<file path="src/rtl/display_pkg.sv">
// rtl/display_pkg.sv - segment encodings, display constants and converter state type
package display_pkg;

  localparam int COM_W = 8;

  // Segment order {a,b,c,d,e,f,g,dp}, active-high, a = MSB
  localparam logic [7:0] SEG_0     = 8'b11111100;
  localparam logic [7:0] SEG_1     = 8'b01100000;
  localparam logic [7:0] SEG_2     = 8'b11011010;
  localparam logic [7:0] SEG_3     = 8'b11110010;
  localparam logic [7:0] SEG_4     = 8'b01100110;
  localparam logic [7:0] SEG_5     = 8'b10110110;
  localparam logic [7:0] SEG_6     = 8'b10111110;
  localparam logic [7:0] SEG_7     = 8'b11100000;
  localparam logic [7:0] SEG_8     = 8'b11111110;
  localparam logic [7:0] SEG_9     = 8'b11110110;
  localparam logic [7:0] SEG_A     = 8'b11101110;
  localparam logic [7:0] SEG_B     = 8'b00111110;
  localparam logic [7:0] SEG_C     = 8'b10011100;
  localparam logic [7:0] SEG_D     = 8'b01111010;
  localparam logic [7:0] SEG_E     = 8'b10011110;
  localparam logic [7:0] SEG_F     = 8'b10001110;
  localparam logic [7:0] SEG_BLANK = 8'b00000000;
  localparam logic [7:0] SEG_DASH  = 8'b00000010;

  typedef enum logic [1:0] {
    CONV_IDLE,
    CONV_LOAD,
    CONV_SHIFT,
    CONV_COMMIT
  } conv_state_t;

  // Letters only appear when hex display is built in; decimal digits never exceed 9
  function automatic logic [7:0] seg_encode(input logic [3:0] digit);
    case (digit)
      4'd0:    return SEG_0;
      4'd1:    return SEG_1;
      4'd2:    return SEG_2;
      4'd3:    return SEG_3;
      4'd4:    return SEG_4;
      4'd5:    return SEG_5;
      4'd6:    return SEG_6;
      4'd7:    return SEG_7;
      4'd8:    return SEG_8;
      4'd9:    return SEG_9;
      4'd10:   return SEG_A;
      4'd11:   return SEG_B;
      4'd12:   return SEG_C;
      4'd13:   return SEG_D;
      4'd14:   return SEG_E;
      default: return SEG_F;
    endcase
  endfunction

endpackage

</file>
<file path="src/rtl/bin2bcd_seq.sv">
// rtl/bin2bcd_seq.sv - sequential double-dabble converter with shadow result (hex bypass: SCAN_DISPLAY_HEX_EN)
module bin2bcd_seq
  import display_pkg::*;
#(
  parameter int VALUE_W = 16,
  parameter int DIGITS  = 5
) (
  input  logic                clk,
  input  logic                rst_n,
  input  logic                i_start,
  input  logic [VALUE_W-1:0]  i_value,
`ifdef SCAN_DISPLAY_HEX_EN
  input  logic                i_hex_mode,
`endif
  output logic                o_done,
  output logic [4*DIGITS-1:0] o_bcd,
  output logic                o_overflow
);

  localparam int BCD_W = 4 * DIGITS;
  localparam int CNT_W = $clog2(VALUE_W + 1);

  function automatic logic [63:0] ipow(input int base, input int n);
    logic [63:0] r;
    r = 64'd1;
    for (int k = 0; k < n; k++) r = r * 64'(base);
    return r;
  endfunction

  localparam logic [63:0] DEC_LIMIT = ipow(10, DIGITS);
`ifdef SCAN_DISPLAY_HEX_EN
  localparam logic [63:0] HEX_LIMIT = ipow(16, DIGITS);
`endif

  conv_state_t        r_state;
  conv_state_t        w_next;
  logic [VALUE_W-1:0] r_bin;
  logic [BCD_W-1:0]   r_work;
  logic [CNT_W-1:0]   r_cnt;
  logic               r_ovf_pend;
  logic               r_hex;
  logic [BCD_W-1:0]   r_bcd;
  logic               r_ovf;
  logic               r_done;

  logic [BCD_W-1:0]   w_adj;
  logic [BCD_W-1:0]   w_hex_bcd;
  logic [63:0]        w_value_ext;
  logic [63:0]        w_limit;
  logic               w_load_hex;

  assign w_value_ext = {{(64 - VALUE_W){1'b0}}, i_value};
  assign w_hex_bcd   = BCD_W'(r_bin);

`ifdef SCAN_DISPLAY_HEX_EN
  assign w_load_hex = i_hex_mode;
  assign w_limit    = i_hex_mode ? HEX_LIMIT : DEC_LIMIT;
`else
  assign w_load_hex = 1'b0;
  assign w_limit    = DEC_LIMIT;
`endif

  // Add-3 correction on every BCD digit that is 5 or more before the shift
  always_comb begin
    w_adj = r_work;
    for (int d = 0; d < DIGITS; d++) begin
      if (r_work[4*d +: 4] >= 4'd5) w_adj[4*d +: 4] = r_work[4*d +: 4] + 4'd3;
    end
  end

  // Next-state logic: hex loads skip straight to COMMIT
  always_comb begin
    w_next = r_state;
    case (r_state)
      CONV_IDLE:   if (i_start) w_next = CONV_LOAD;
      CONV_LOAD:   w_next = w_load_hex ? CONV_COMMIT : CONV_SHIFT;
      CONV_SHIFT:  if (r_cnt == CNT_W'(VALUE_W - 1)) w_next = CONV_COMMIT;
      CONV_COMMIT: w_next = CONV_IDLE;
      default:     w_next = CONV_IDLE;
    endcase
  end

  // State register
  always_ff @(posedge clk or negedge rst_n) begin
    if (!rst_n) r_state <= CONV_IDLE;
    else        r_state <= w_next;
  end

  // Datapath: sample at LOAD, shift VALUE_W times, publish result and overflow together at COMMIT
  always_ff @(posedge clk or negedge rst_n) begin
    if (!rst_n) begin
      r_bin      <= '0;
      r_work     <= '0;
      r_cnt      <= '0;
      r_ovf_pend <= 1'b0;
      r_hex      <= 1'b0;
      r_bcd      <= '0;
      r_ovf      <= 1'b0;
      r_done     <= 1'b0;
    end else begin
      r_done <= 1'b0;
      case (r_state)
        CONV_LOAD: begin
          r_bin      <= i_value;
          r_work     <= '0;
          r_cnt      <= '0;
          r_hex      <= w_load_hex;
          r_ovf_pend <= (w_value_ext >= w_limit);
        end
        CONV_SHIFT: begin
          r_work <= {w_adj[BCD_W-2:0], r_bin[VALUE_W-1]};
          r_bin  <= r_bin << 1;
          r_cnt  <= r_cnt + CNT_W'(1);
        end
        CONV_COMMIT: begin
          r_bcd  <= r_hex ? w_hex_bcd : r_work;
          r_ovf  <= r_ovf_pend;
          r_done <= 1'b1;
        end
        default: ;
      endcase
    end
  end

  assign o_done     = r_done;
  assign o_bcd      = r_bcd;
  assign o_overflow = r_ovf;

endmodule

</file>
<file path="src/rtl/scan_display_ctrl.sv">
// rtl/scan_display_ctrl.sv - multiplexed 7-segment display scanner (optional hex mode: SCAN_DISPLAY_HEX_EN)
module scan_display_ctrl
  import display_pkg::*;
#(
  parameter int VALUE_W  = 16,
  parameter int DIGITS   = 5,
  parameter int SCAN_DIV = 1000
) (
  input  logic               clk,
  input  logic               rst,
  input  logic               enable,
  input  logic [VALUE_W-1:0] value,
  input  logic               blank_lz,
`ifdef SCAN_DISPLAY_HEX_EN
  input  logic               hex_mode,
`endif
  output logic [COM_W-1:0]   seg_COM,
  output logic [7:0]         seg_DATA,
  output logic               conv_done
);

  localparam int PRE_W = $clog2(SCAN_DIV);

  logic [PRE_W-1:0]    r_presc;
  logic [2:0]          r_idx;
  logic [COM_W-1:0]    r_com;
  logic [7:0]          r_data;

  logic [4*DIGITS-1:0] w_shadow;
  logic                w_overflow;
  logic                w_tc;
  logic                w_last_pos;
  logic [3:0]          w_digit;
  logic                w_lead_zero;
  logic [7:0]          w_seg;
  logic [COM_W-1:0]    w_com;

  bin2bcd_seq #(
    .VALUE_W (VALUE_W),
    .DIGITS  (DIGITS)
  ) u_conv (
    .clk        (clk),
    .rst_n      (rst),
    .i_start    (1'b1),
    .i_value    (value),
`ifdef SCAN_DISPLAY_HEX_EN
    .i_hex_mode (hex_mode),
`endif
    .o_done     (conv_done),
    .o_bcd      (w_shadow),
    .o_overflow (w_overflow)
  );

  assign w_tc       = (r_presc == PRE_W'(SCAN_DIV - 1));
  assign w_last_pos = (r_idx == 3'(DIGITS - 1));

  // Prescaler and digit index; disabling parks both at zero so re-enable starts a full hold on position 0
  always_ff @(posedge clk or negedge rst) begin
    if (!rst) begin
      r_presc <= '0;
      r_idx   <= '0;
    end else if (!enable) begin
      r_presc <= '0;
      r_idx   <= '0;
    end else if (w_tc) begin
      r_presc <= '0;
      r_idx   <= w_last_pos ? 3'd0 : r_idx + 3'd1;
    end else begin
      r_presc <= r_presc + PRE_W'(1);
    end
  end

  // Select current digit, decide blanking/dash, and build the active-low digit strobe
  always_comb begin
    w_digit     = 4'd0;
    w_lead_zero = (r_idx != 3'd0);
    for (int d = 0; d < DIGITS; d++) begin
      if (r_idx == 3'(d)) w_digit = w_shadow[4*d +: 4];
      if ((3'(d) >= r_idx) && (w_shadow[4*d +: 4] != 4'd0)) w_lead_zero = 1'b0;
    end
    if (w_overflow)                  w_seg = SEG_DASH;
    else if (blank_lz && w_lead_zero) w_seg = SEG_BLANK;
    else                             w_seg = seg_encode(w_digit);
    w_com        = {COM_W{1'b1}};
    w_com[r_idx] = 1'b0;
  end

  // Registered pin drivers; COM and DATA come from the same index and shadow snapshot
  always_ff @(posedge clk or negedge rst) begin
    if (!rst) begin
      r_com  <= {COM_W{1'b1}};
      r_data <= SEG_BLANK;
    end else if (!enable) begin
      r_com  <= {COM_W{1'b1}};
      r_data <= SEG_BLANK;
    end else begin
      r_com  <= w_com;
      r_data <= w_seg;
    end
  end

  assign seg_COM  = r_com;
  assign seg_DATA = r_data;

endmodule

</file>
<file path="config.mk">
export PLATFORM = asap7
export DESIGN_NAME = scan_display_ctrl
export DESIGN_NICKNAME = d
export VERILOG_FILES = /design/src/rtl/display_pkg.sv /design/src/rtl/bin2bcd_seq.sv /design/src/rtl/scan_display_ctrl.sv
export SDC_FILE = /design/constraint.sdc
export NUM_CORES = 1
export LEC_CHECK = 0
export ABC_AREA = 0
export ABC_CLOCK_PERIOD_IN_PS = 210
export CORE_UTILIZATION = 57
export CORNER = BC
export DETAILED_ROUTE_END_ITERATION = 7
export DONT_BUFFER_PORTS = 1
export PLACE_DENSITY = 0.84
export SYNTH_ARGS = -nofsm -noshare
export SYNTH_HDL_FRONTEND = slang
export SYNTH_HIERARCHICAL = 1
export SYNTH_MINIMUM_KEEP_SIZE = 0
export SYNTH_SLANG_ARGS = --single-unit
export TNS_END_PERCENT = 20
</file>
<file path="constraint.sdc">
# times in ps, capacitances in fF
create_clock -name clk -period 210 [get_ports clk]
set_clock_uncertainty 20 [all_clocks]
set_input_delay 42 -clock clk [delete_from_list [all_inputs] [get_ports clk]]
set_output_delay 42 -clock clk [all_outputs]
set_load 5 [all_outputs]
</file>
==> summary.md, run 1 <==
| Metric | Value |
|---|---|
| Leak pwr | approximately 46 nW |
| Yosys top cell by area | DFFASRHQNx1 |
| Synth Register Bits | 92 |
| Unrepaired setup endpoints after global routing | yes |
| Worst-Skew Late Latency | 49 ps |
| First-pass GRT wire length | around 2300 um |
| Detailed Route Iter0 Violations | 122 |
| Most common cell in the synthesized netlist | DFFASRHQNx1 |
| Critical-path cell list | BUFx6f > AND2x2 > AO211x2 > AOI221x1 > BUFx6f > OR4x1 > OA211x2 > OA21x2 |
| Top cell type's share of synthesized area | between 40% and 50% |
| Die Width | 13.82 um |
| DRT Pass-1 Iters | 4 |
| Total Wirelength | 1348 um |
| Async set or reset register ratio after synthesis | 100.0% |
| Final hold vios | 0 |
| Core Box Area | 136.7 sq um |
| Setup TNS | -159.9 ps |
| Compound-cell area share of the yosys netlist | 22.02% |
| Buf/Inv on CP | 2 |
| Top-Level Pins | 37 |
| Bufs on Longest Clock Path | 2 |
| DP Cell Count | 749 |
| Reg2Reg Launch Point | r_idx[1] |
| GRT Overall Usage | approximately 8.8% |
| Buffers on Ports | 0 |
| Die area | approximately 190 sq um |
| Seq/Total Area, Yosys | 43.82% |
| CP max stage delay | about 53 ps |
| Die H | approximately 14 um |
| Failing checks | setup timing |
| Post-DP HPWL | 931.7 um |
| Most common cell on crit path | BUFx6f |
| Crit path kind | reg2reg |
| Final hold slack | 1.846 ps |
| CP top delay family | compound AO/OA/AOI/OAI gates |
| Mapped Area | 79.59 sq um |
| CTS tree | built |
| Initial Util | between 50% and 60% |
| Largest net degree at the start of global routing | 73 |
| Fill cells | roughly 680 |
| Peak supply drop | 10,450 uV |
| H-tree depth | 3 |
| Crit-path max FO | 10 |
| Routed Antenna Nets | 0 |
| Antenna fix cells | 0 |
| Setup slack, reg-to-reg | -26 ps |
| Root buffer cell | BUFx4 |
| Status | complete, but fails checks |
| Adder-Cell Fraction of Synth Area | 0.9892% |
| CP Data Required Time | 236 ps |
| Clk sinks | 92 |
| Final period utilization | 112.3% |
| Worst setup margin | -25.79 ps |
| Warnings from Yosys | 33 |
| Relative slew slack | 61.40% |
| WL/cell | 1.702 um |
| Rows | 43 |
| Hold Crit Class | in2async |
| GP Congestion | around 0.53 |
| Clock slew at reported path FFs | 21 ps |
| Reg2reg end | seg_DATA[4] |
| Setup violation total in the final timing report | 10 |
| CTS Buf Count | 9 |
| Congestion Overflow GR | 0 |
| Top post-synthesis cells by area | DFFASRHQNx1, NAND2x1, OA21x2 |
| Vias after detailed routing | 5,536 |
| Synthesized instance count | 579 |
| Fin nets | 721 |
| Distinct cells, synth | 51 |
| R2R depth | 8 |
| Critical Path Start Type | flip-flop |
| Post-synth top cells | DFFASRHQNx1, INVx1, NAND2x1 |
| Measured slew at the worst slew-check pin | between 100 and 150 ps |
| Area Growth Syn to Fin | 13.24% |
| Final Total Pwr | 0.003385 W |
| Critical Path AT | ~260 ps |
| Worst Setup End Kind | flip-flop |
| Share of cells above drive strength 1 | between 30% and 40% |
| Drt drc | 0 |
| FMAX | 4241 MHz |
| Syn_area_per_cell | 0.1375 sq um |
| Post-route minimum period | 235.8 ps |
| Max_cap viols | 0 |
| Slowest cell on crit path | DFFASRHQNx1 |
| Ys flop type | DFFASRHQNx1 |
| Via density | around 7 |
| Final Slew Violations | 0 |
| Number of global-route vias before repair | 5,109 |
| Simple-gate share of the synthesized area | 20.33% |
| Non-Filler Instances | 792 |
| Power density cells | roughly 38,000 nW/um^2 |
| Main combinational cell family by area after synthesis | compound AO/OA/AOI/OAI gates |
| Post-synthesis xor/xnor area fraction | 1.246% |
## registers in the layout, indices dropped and copies added, names as in the netlist
| name | cells |
|---|---|
| r_idx | 3 |
| r_presc | 10 |
| seg_COM | 8 |
| seg_DATA | 7 |
| u_conv/o_bcd | 20 |
| u_conv/o_done | 1 |
| u_conv/r_bin | 16 |
| u_conv/r_cnt | 5 |
| u_conv/r_state | 2 |
| u_conv/r_work | 20 |
## how the worst max path moves through the flow
stage	from	to	slack, ps	depth (start not counted)
6_report	r_idx[1]	seg_DATA[4]	-26	8
3_5_place_dp	r_idx[1]	seg_DATA[4]	-21	7
5_1_grt	r_idx[1]	seg_DATA[4]	-30	7
2_1_floorplan	r_idx[1]	seg_DATA[7]	-18	9
3_3_place_gp	r_idx[1]	seg_DATA[4]	-18	8
4_1_cts	r_idx[1]	seg_DATA[4]	-23	8
## kinds of logic (layout without fill, tap and decap cells)
logic type | after synthesis | after routing
AO/OA/AOI/OAI | 156 | 156
other | 4 | 95
AND/OR/NAND/NOR | 172 | 172
flip-flops | 92 | 92
XOR/XNOR | 6 | 6
adder cells (fa/ha/maj) | 6 | 6
buffers and inverters | 143 | 179
## metal layers
metal / GRT usage (%) / wire, um
M3: 19.34 / 733
M4: 2.103 / 123
M2: 18.64 / 461
M7: 0 / 0
M5: 2.667 / 30
M6: 0 / 0
## worst register-to-register path, stage delays in order, from the launching register on
cell and delay (ps):
DFFASRHQNx1 53, BUFx6f 20, AND2x2 17, AO211x2 16, AOI221x1 14, BUFx6f 19, OR4x1 29, OA211x2 27
OA21x2 17
## metrics by stage
step	utilization, %	cell area, sq um	setup slack [ps]
after floorplan	-	83.57	-17.60
after global placement	62.77	85.79	-18.25
after detailed placement	62.77	85.79	-20.53
after CTS	65.90	90.06	-23.30
after global routing	65.95	90.13	-30.21
final	65.95	90.13	-25.79
## power breakdown
group          total [W]  internal (W)  leakage [nW]  switching [W]
combinational    0.00178      0.000918          34.2       0.000865
clock           0.000415      0.000185          1.44       0.000230
sequential       0.00119      0.000933          10.5       0.000254
## area by class of cell
| cell class | count | area (sq um) | area share [%] |
|---|---|---|---|
| timing repair buffer | 73 | 6.736 | 7.473 |
| tie | 95 | 4.155 | 4.610 |
| clock inverter | 3 | 0.5249 | 0.5823 |
| inverter | 90 | 4.112 | 4.562 |
| clock buffer | 13 | 1.516 | 1.682 |
| tap | 86 | 2.508 | 2.782 |
| multi-input combinational | 340 | 35.71 | 39.61 |
| sequential | 92 | 34.88 | 38.69 |
## timing repair
item / 4_1_cts / 5_1_grt
setup endpoints to repair: 10 / 10
hold buffers: 26 / 1
pin swaps: 6 / 1
setup buffers: 0 / 0
hold endpoints to repair: 132 / 1
## layout by cell type, fill, tap and decap left out, drive strengths merged, types with 3 or more instances in the layout
cell / instances
TIEHI: 93
DFFASRHQN: 92
INV: 92
BUF: 86
NAND2: 56
AO21: 44
OA21: 43
OA211: 30
OR3: 22
AND2: 19
AND4: 17
AND3: 17
NOR2: 17
OR4: 11
OR2: 9
OAI22: 7
MAJ: 6
AO32: 6
OAI21: 5
AO221: 5
XNOR2: 4
AO211: 3
AO22: 3
(Power assumes the default switching activity.)
==> inputs of run 2 (changes only) <==
ABC_AREA = 1   (was 0)
BUFFER_PORTS_ARGS = -buffer_cell BUFx2_ASAP7_75t_R   (was not set)
CORE_UTILIZATION = 55   (was 57)
DONT_BUFFER_PORTS = not set   (was 1)
==> summary.md, run 2 <==
| Metric | Value |
|---|---|
| Status | complete, but fails checks |
| Failing checks | setup timing |
| Worst setup margin | -27.33 ps (-1.541 ps) |
| Share of cells above drive strength 1 | 26.68% (-5.8 points) |
| Core Box Area | 141.8 sq um (+3.7%) |
| Measured slew at the worst slew-check pin | 80.86 ps (-42.67 ps) |
| GP Congestion | 0.5277 (-1.0%) |
| Ys flop type | DFFASRHQNx1 |
| Congestion Overflow GR | 0 (unchanged) |
| Async set or reset register ratio after synthesis | 100.0% (unchanged) |
| Simple-gate share of the synthesized area | 23.76% (+3.4 points) |
| Most common cell after layout, fill and taps aside | INVx1 |
| Warnings from Yosys | 33 (unchanged) |
| Distinct cells, synth | 39 (-24%) |
| CP Data Required Time | 224 ps (-11 ps) |
| Die Width | 13.96 um (+1.0%) |
| Hold Crit Class | in2reg |
| Final core occ | 67.01% (+1.1 points) |
| Setup slack, reg-to-reg | -27 ps (-2 ps) |
| Critical Path AT | 252 ps (-10 ps) |
| Leak pwr | 48.02 nW (+4.2%) |
| M2 usage in global routing | 18.58% (-0.066 points) |
| DP Area | 90.67 sq um (+5.7%) |
| CTS Buf Count | 9 (unchanged) |
| Die area | 194.9 sq um (+2.1%) |
| Initial Util | 55.49% (-2.7 points) |
| Post-synth top cells | INVx1, DFFASRHQNx1, NAND2x1 |
| H-tree depth | 3 (unchanged) |
| Setup TNS | -152.0 ps (+7.902 ps) |
| WL/cell | 1.537 um (-9.7%) |
| Most common cell in the synthesized netlist | INVx1 |
| Compound-cell area share of the yosys netlist | 19.96% (-2.1 points) |
| Synthesized instance count | 555 (-4.1%) |
| Vias after detailed routing | 5,159 (-6.8%) |
| Worst-Skew Late Latency | 49 ps (about the same) |
| CTS tree | built |
| Clock slew at reported path FFs | 21 ps (about the same) |
| Wire length on M2 | 469 um (+1.7%) |
| Buffers on Ports | 35 (+35) |
| M3 usage | 19.07% (-0.27 points) |
| Rows | 44 (+2.3%) |
| Reg2reg end | seg_DATA[4] |
| Largest net degree at the start of global routing | 59 (-19%) |
| Number of global-route vias before repair | 5,003 (-2.1%) |
| Unrepaired setup endpoints after global routing | yes |
| Worst Setup End Kind | flip-flop |
| Clk sinks | 92 (unchanged) |
| FMAX | 4214 MHz (-0.65%) |
| Post-Layout Inst Area | 95.00 sq um (+5.4%) |
| R2R depth | 10 (+2) |
| Main combinational cell family by area after synthesis | simple AND/OR/NAND/NOR gates |
| Root buffer cell | BUFx4 |
| Peak supply drop | 7893 uV (-24%) |
| Syn_area_per_cell | 0.1418 sq um (+3.1%) |
| Drt drc | 0 (unchanged) |
| Bufs on Longest Clock Path | 2 (unchanged) |
| Setup violation total in the final timing report | 8 (-2) |
| Post-synthesis xor/xnor area fraction | 2.242% (+1.0 points) |
| Crit-path max FO | 8 (-2) |
| Top-Level Pins | 37 (unchanged) |
| Fin nets | 777 (+7.8%) |
| Hold EP | u_conv/r_bin[2] |
| Crit path kind | reg2reg |
| Mapped Area | 78.67 sq um (-1.2%) |
| Min-Delay Path Depth | 5 |
| Final Slew Violations | 0 (unchanged) |
| DRT Pass-1 Iters | 4 (unchanged) |
| Top cell type's share of synthesized area | 44.33% (+0.51 points) |
| First-pass GRT wire length | 2237 um (-1.3%) |
| Worst hold start | value[2] |
| Via density | 6.077 (-13%) |
| WL M4 | 84 um (-32%) |
| Power density cells | 30,740 nW/um^2 (-18%) |
| Post-DP HPWL | 983.1 um (+5.5%) |
| Max_cap viols | 0 (unchanged) |
| Total Wirelength | 1305 um (-3.2%) |
| Critical Path Start Type | flip-flop |
| GRT Overall Usage | 8.757% (-0.037 points) |
| Global routing's busiest layer | M3 |
| Synth Register Bits | 92 (unchanged) |
| Post-route minimum period | 237.3 ps (+1.541 ps) |
| Reg2Reg Launch Point | r_idx[1] |
| Seq/Total Area, Yosys | 44.33% (+0.51 points) |
| Adder-Cell Fraction of Synth Area | 0% (-0.99 points) |
| Yosys top cell by area | DFFASRHQNx1 |
| M4 usage | 2.022% (-0.081 points) |
| Area Growth Syn to Fin | 20.76% |
| Routed Antenna Nets | 0 (unchanged) |
| Final period utilization | 113.0% (+0.73 points) |
| Detailed Route Iter0 Violations | 105 (-14%) |
| Antenna fix cells | 0 (unchanged) |
| Final hold vios | 0 (unchanged) |
| Relative slew slack | 74.73% (+13 points) |
| M3 WL | 719 um (-1.9%) |
| Top post-synthesis cells by area | DFFASRHQNx1, NAND2x1, INVx1 |
| Die H | 13.96 um (+1.0%) |
| Commonest cells after routing, fill and taps aside | INVx1, TIEHIx1, DFFASRHQNx1 |
[run 2: how the worst max path moves through the flow]
| stage | startpoint | end | cells after the start | slack, ps |
|---|---|---|---|---|
| finish | r_idx[1] | seg_DATA[4] | 10 | -27 |
| global route | r_idx[1] | seg_DATA[4] | 10 | -35 |
| CTS | r_idx[1] | seg_DATA[4] | 10 | -25 |
| detailed placement | r_idx[2] | seg_DATA[4] | 9 | -25 |
| global placement | r_idx[2] | seg_DATA[4] | 9 | -18 |
| floorplan | r_idx[2] | seg_DATA[4] | 9 | -15 |
[run 2: critical path, stage by stage (launching register included)]
cell	delay (ps)
DFFASRHQNx1	48
BUFx6f	21
NAND2x2	23
NOR3x1	19
NOR2x2	12
INVx2	8
NOR2x2	16
OAI21x1	18
NAND2x1	14
OAI21x1	9
AOI21x1	9
[run 2: cells by family after synthesis]
family | count (synthesis)
and+or+nand+nor | 174
buffers and inverters | 137
AOI/OAI and AO/OA | 137
DFF | 92
other | 4
xor gates and xnor gates | 11
[run 2: layout make-up]
type | instances | area, sq um
repair buffers | 127 | 10.60
inverters | 110 | 5.016
tie cells | 95 | 4.155
fillers | 655 | 46.77
clock inverters | 3 | 0.2770
clock buffers | 12 | 1.239
well taps | 88 | 2.566
flip-flops and latches | 92 | 34.88
multi-input cells | 322 | 36.28
[run 2: what timing repair did]
item / in CTS / in global routing
gates resized for setup: 1 / 0
setup buffers: 2 / 0
endpoints found under the hold margin: 33 / 0
hold buffers: 36 / 0
setup endpoints to repair: 7 / 9
pin swaps: 2 / 2
[run 2: routing by layer]
| metal | part of all wire [%] | vias up |
|---|---|---|
| M7 | 0 | - |
| M6 | 0 | 0 |
| M5 | 2.5 | 0 |
| M4 | 6.4 | 29 |
| M3 | 55 | 197 |
| M2 | 36 | 2872 |
| M1 | - | 2061 |
[run 2: power by group]
| part | internal [W] | switching, W |
|---|---|---|
| combinational | 0.000644 | 0.000890 |
| sequential | 0.000817 | 0.000199 |
| clock | 0.000146 | 0.000225 |
| total | 0.00161 | 0.00131 |
[run 2: through the flow]
| step | total power (W) | cells | hold slack [ps] | worst slack, ps |
|---|---|---|---|---|
| after floorplan | 0.002347 | 646 | -3.792 | -14.63 |
| after global placement | 0.002516 | 796 | 17.67 | -18.41 |
| after detailed placement | 0.002550 | 796 | 17.98 | -24.60 |
| after CTS | 0.002924 | 849 | 3.779 | -25.29 |
| after global routing | 0.003030 | 849 | 3.603 | -35.26 |
| final | 0.002920 | 849 | 5.407 | -27.33 |
==> inputs of run 3 (changes only) <==
BUFFER_PORTS_ARGS = not set   (was -buffer_cell BUFx2_ASAP7_75t_R)
CORE_UTILIZATION = 57   (was 55)
DONT_BUFFER_PORTS = 1   (was not set)
==> summary.md, run 3 (synthesis gave the netlist of run 2 again) <==
| Metric | Value |
|---|---|
| Status | complete, but fails checks |
| Failing checks | setup timing |
| Final period utilization | 110.8% (-2.2 points) |
| Routed Antenna Nets | 0 (unchanged) |
| Area Growth Syn to Fin | 19.40% |
| Die area | 189.0 sq um (-3.0%) |
| Number of global-route vias before repair | 5,171 (+3.4%) |
| Leak pwr | 47.31 nW (-1.5%) |
| Worst Setup End Kind | flip-flop |
| Via density | 6.338 (+4.3%) |
| Unrepaired setup endpoints after global routing | yes |
| CTS Buf Count | 9 (unchanged) |
| Most common cell after layout, fill and taps aside | INVx1 |
| Fill cells | 640 (-2.3%) |
| Slowest cell on crit path | DFFASRHQNx1 |
| Largest net degree at the start of global routing | 66 (+12%) |
| Commonest cells after routing, fill and taps aside | INVx1, TIEHIx1, DFFASRHQNx1 |
| Power density cells | 32,560 nW/um^2 (+5.9%) |
| Final hold vios | 0 (unchanged) |
| Pre-CTS WS | -21.60 ps (+2.996 ps) |
| CP Data Required Time | 225 ps (about the same) |
| H-tree depth | 3 (unchanged) |
| Initial Util | 57.83% (+2.3 points) |
| Die H | 13.75 um (-1.5%) |
| Die Width | 13.75 um (-1.5%) |
| Root buffer cell | BUFx4 |
| Share of cells above drive strength 1 | 24.90% (-1.8 points) |
| GP Congestion | 0.5485 (+3.9%) |
| Final Total Pwr | 0.003059 W (+4.7%) |
| Final Slew Violations | 0 (unchanged) |
| Vias after detailed routing | 5,254 (+1.8%) |
| CP max stage delay | 45 ps (-3 ps) |
| CTS tree | built |
| DP Area | 87.45 sq um (-3.6%) |
| Setup violation total in the final timing report | 7 (-1) |
| FMAX | 4296 MHz (+2.0%) |
| Clock slew at reported path FFs | 21 ps (about the same) |
| Detailed Route Iter0 Violations | 101 (-3.8%) |
| DRT Pass-1 Iters | 4 (unchanged) |
| Most common cell on crit path | NOR2x2 |
| Buffers on Ports | 0 (-100%) |
| DP Cell Count | 756 (-5.0%) |
| Post-DP HPWL | 942.3 um (-4.2%) |
| Top-Level Pins | 37 (unchanged) |
| Post-route minimum period | 232.8 ps (-4.547 ps) |
| Antenna fix cells | 0 (unchanged) |
| Worst setup margin | -22.78 ps (+4.547 ps) |
| Total Wirelength | 1347 um (+3.2%) |
| Drt drc | 0 (unchanged) |
| Peak supply drop | 10,270 uV (+30%) |
| Post-Layout Inst Area | 93.94 sq um (-1.1%) |
| Critical Path AT | 248 ps (-4 ps) |
| Non-Filler Instances | 829 (-2.4%) |
| Crit path kind | reg2reg |
| Crit-path max FO | 8 (unchanged) |
| Bufs on Longest Clock Path | 2 (unchanged) |
| Core Box Area | 136.0 sq um (-4.0%) |
| Hold Crit Class | in2reg |
| Clk sinks | 92 (unchanged) |
| Measured slew at the worst slew-check pin | 126.5 ps (+45.66 ps) |
| Congestion Overflow GR | 0 (unchanged) |
| First-pass GRT wire length | 2327 um (+4.0%) |
| Fin nets | 759 (-2.3%) |
| WL/cell | 1.625 um (+5.7%) |
| Critical Path Start Type | flip-flop |
| Relative slew slack | 60.46% (-14 points) |
| Critical-path cell list | BUFx6f > NAND2x2 > NOR3x1 > NOR2x2 > INVx2 > NOR2x2 > BUFx3 > NOR2x1 > AO21x1 > AOI21x1 |
| GRT Overall Usage | 9.305% (+0.55 points) |
| Worst-Skew Late Latency | 50 ps (about the same) |
| Rows | 43 (-2.3%) |
| Max_cap viols | 0 (unchanged) |
==> run 3: changes by cell type in the layout (fill, tap and decap cells not counted), sizes merged <==
cell,previous run,this run
INV,113,112
CKINVDC,0,1
BUF,139,121
==> run 3: metal layers <==
| layer | GRT usage, % | routed length [um] |
|---|---|---|
| M7 | 0 | 0 |
| M6 | 0 | 0 |
| M2 | 19.24 | 453 |
| M3 | 20.84 | 752 |
| M5 | 3.150 | 38 |
| M4 | 1.935 | 103 |
==> run 3: path summary, 6_finish.rpt <==
check / from / end / slack, ps / depth (start not counted)
min in group asynchronous: rst / u_conv/r_work[5] / 5 / 3
max in group asynchronous: rst / r_idx[2] / 100 / 4
worst max register to register: r_idx[1] / seg_DATA[5] / -23 / 10
worst min register to register: u_conv/r_bin[6] / u_conv/r_bin[6] / 18 / 1
worst min-delay path: enable / r_presc[2] / 3 / 3
worst max-delay path: r_idx[1] / seg_DATA[5] / -23 / 10
==> run 3: critical path, delay by kind of cell (launching register included) <==
kind	cells	cell delay [ps]
DFF	1	45
AOI/OAI and AO/OA	2	27
buffers and inverters	3	45
and+or+nand+nor	5	76
==> run 3: timing repair <==
| item | in CTS | in global routing |
|---|---|---|
| pin swaps | 4 | 2 |
| endpoints found under the hold margin | 130 | 0 |
| setup buffers | 1 | 0 |
| endpoints found under the setup margin | 7 | 10 |
| hold buffers | 57 | 0 |
==> run 3: stage by stage <==
| step | setup TNS, ps | util (%) | hold WS, ps |
|---|---|---|---|
| after detailed placement | -120.7 | 64.28 | 12.38 |
| after global routing | -197.5 | 69.05 | 1.189 |
| after global placement | -89.25 | 64.28 | 12.95 |
| after CTS | -124.0 | 69.05 | 1.134 |
| final | -128.6 | 69.05 | 3.279 |
| after floorplan | -72.94 | - | -3.792 |
==> run 3: layout make-up <==
type                            instances  area, sq um  area share, %
Clock buffer                           12        1.618          1.723
Clock inverter                          3       0.5103         0.5432
Inverter                              110        5.016          5.339
Multi-Input combinational cell        322        36.28          38.62
Sequential cell                        92        34.88          37.13
Tap cell                               86        2.508          2.670
Tie cell                               95        4.155          4.423
Timing Repair Buffer                  109        8.981          9.561
==> run 3: report_power, final <==
group          switching, W  internal [W]
clock network      0.000231      0.000210
logic              0.000917      0.000683
registers          0.000200      0.000817
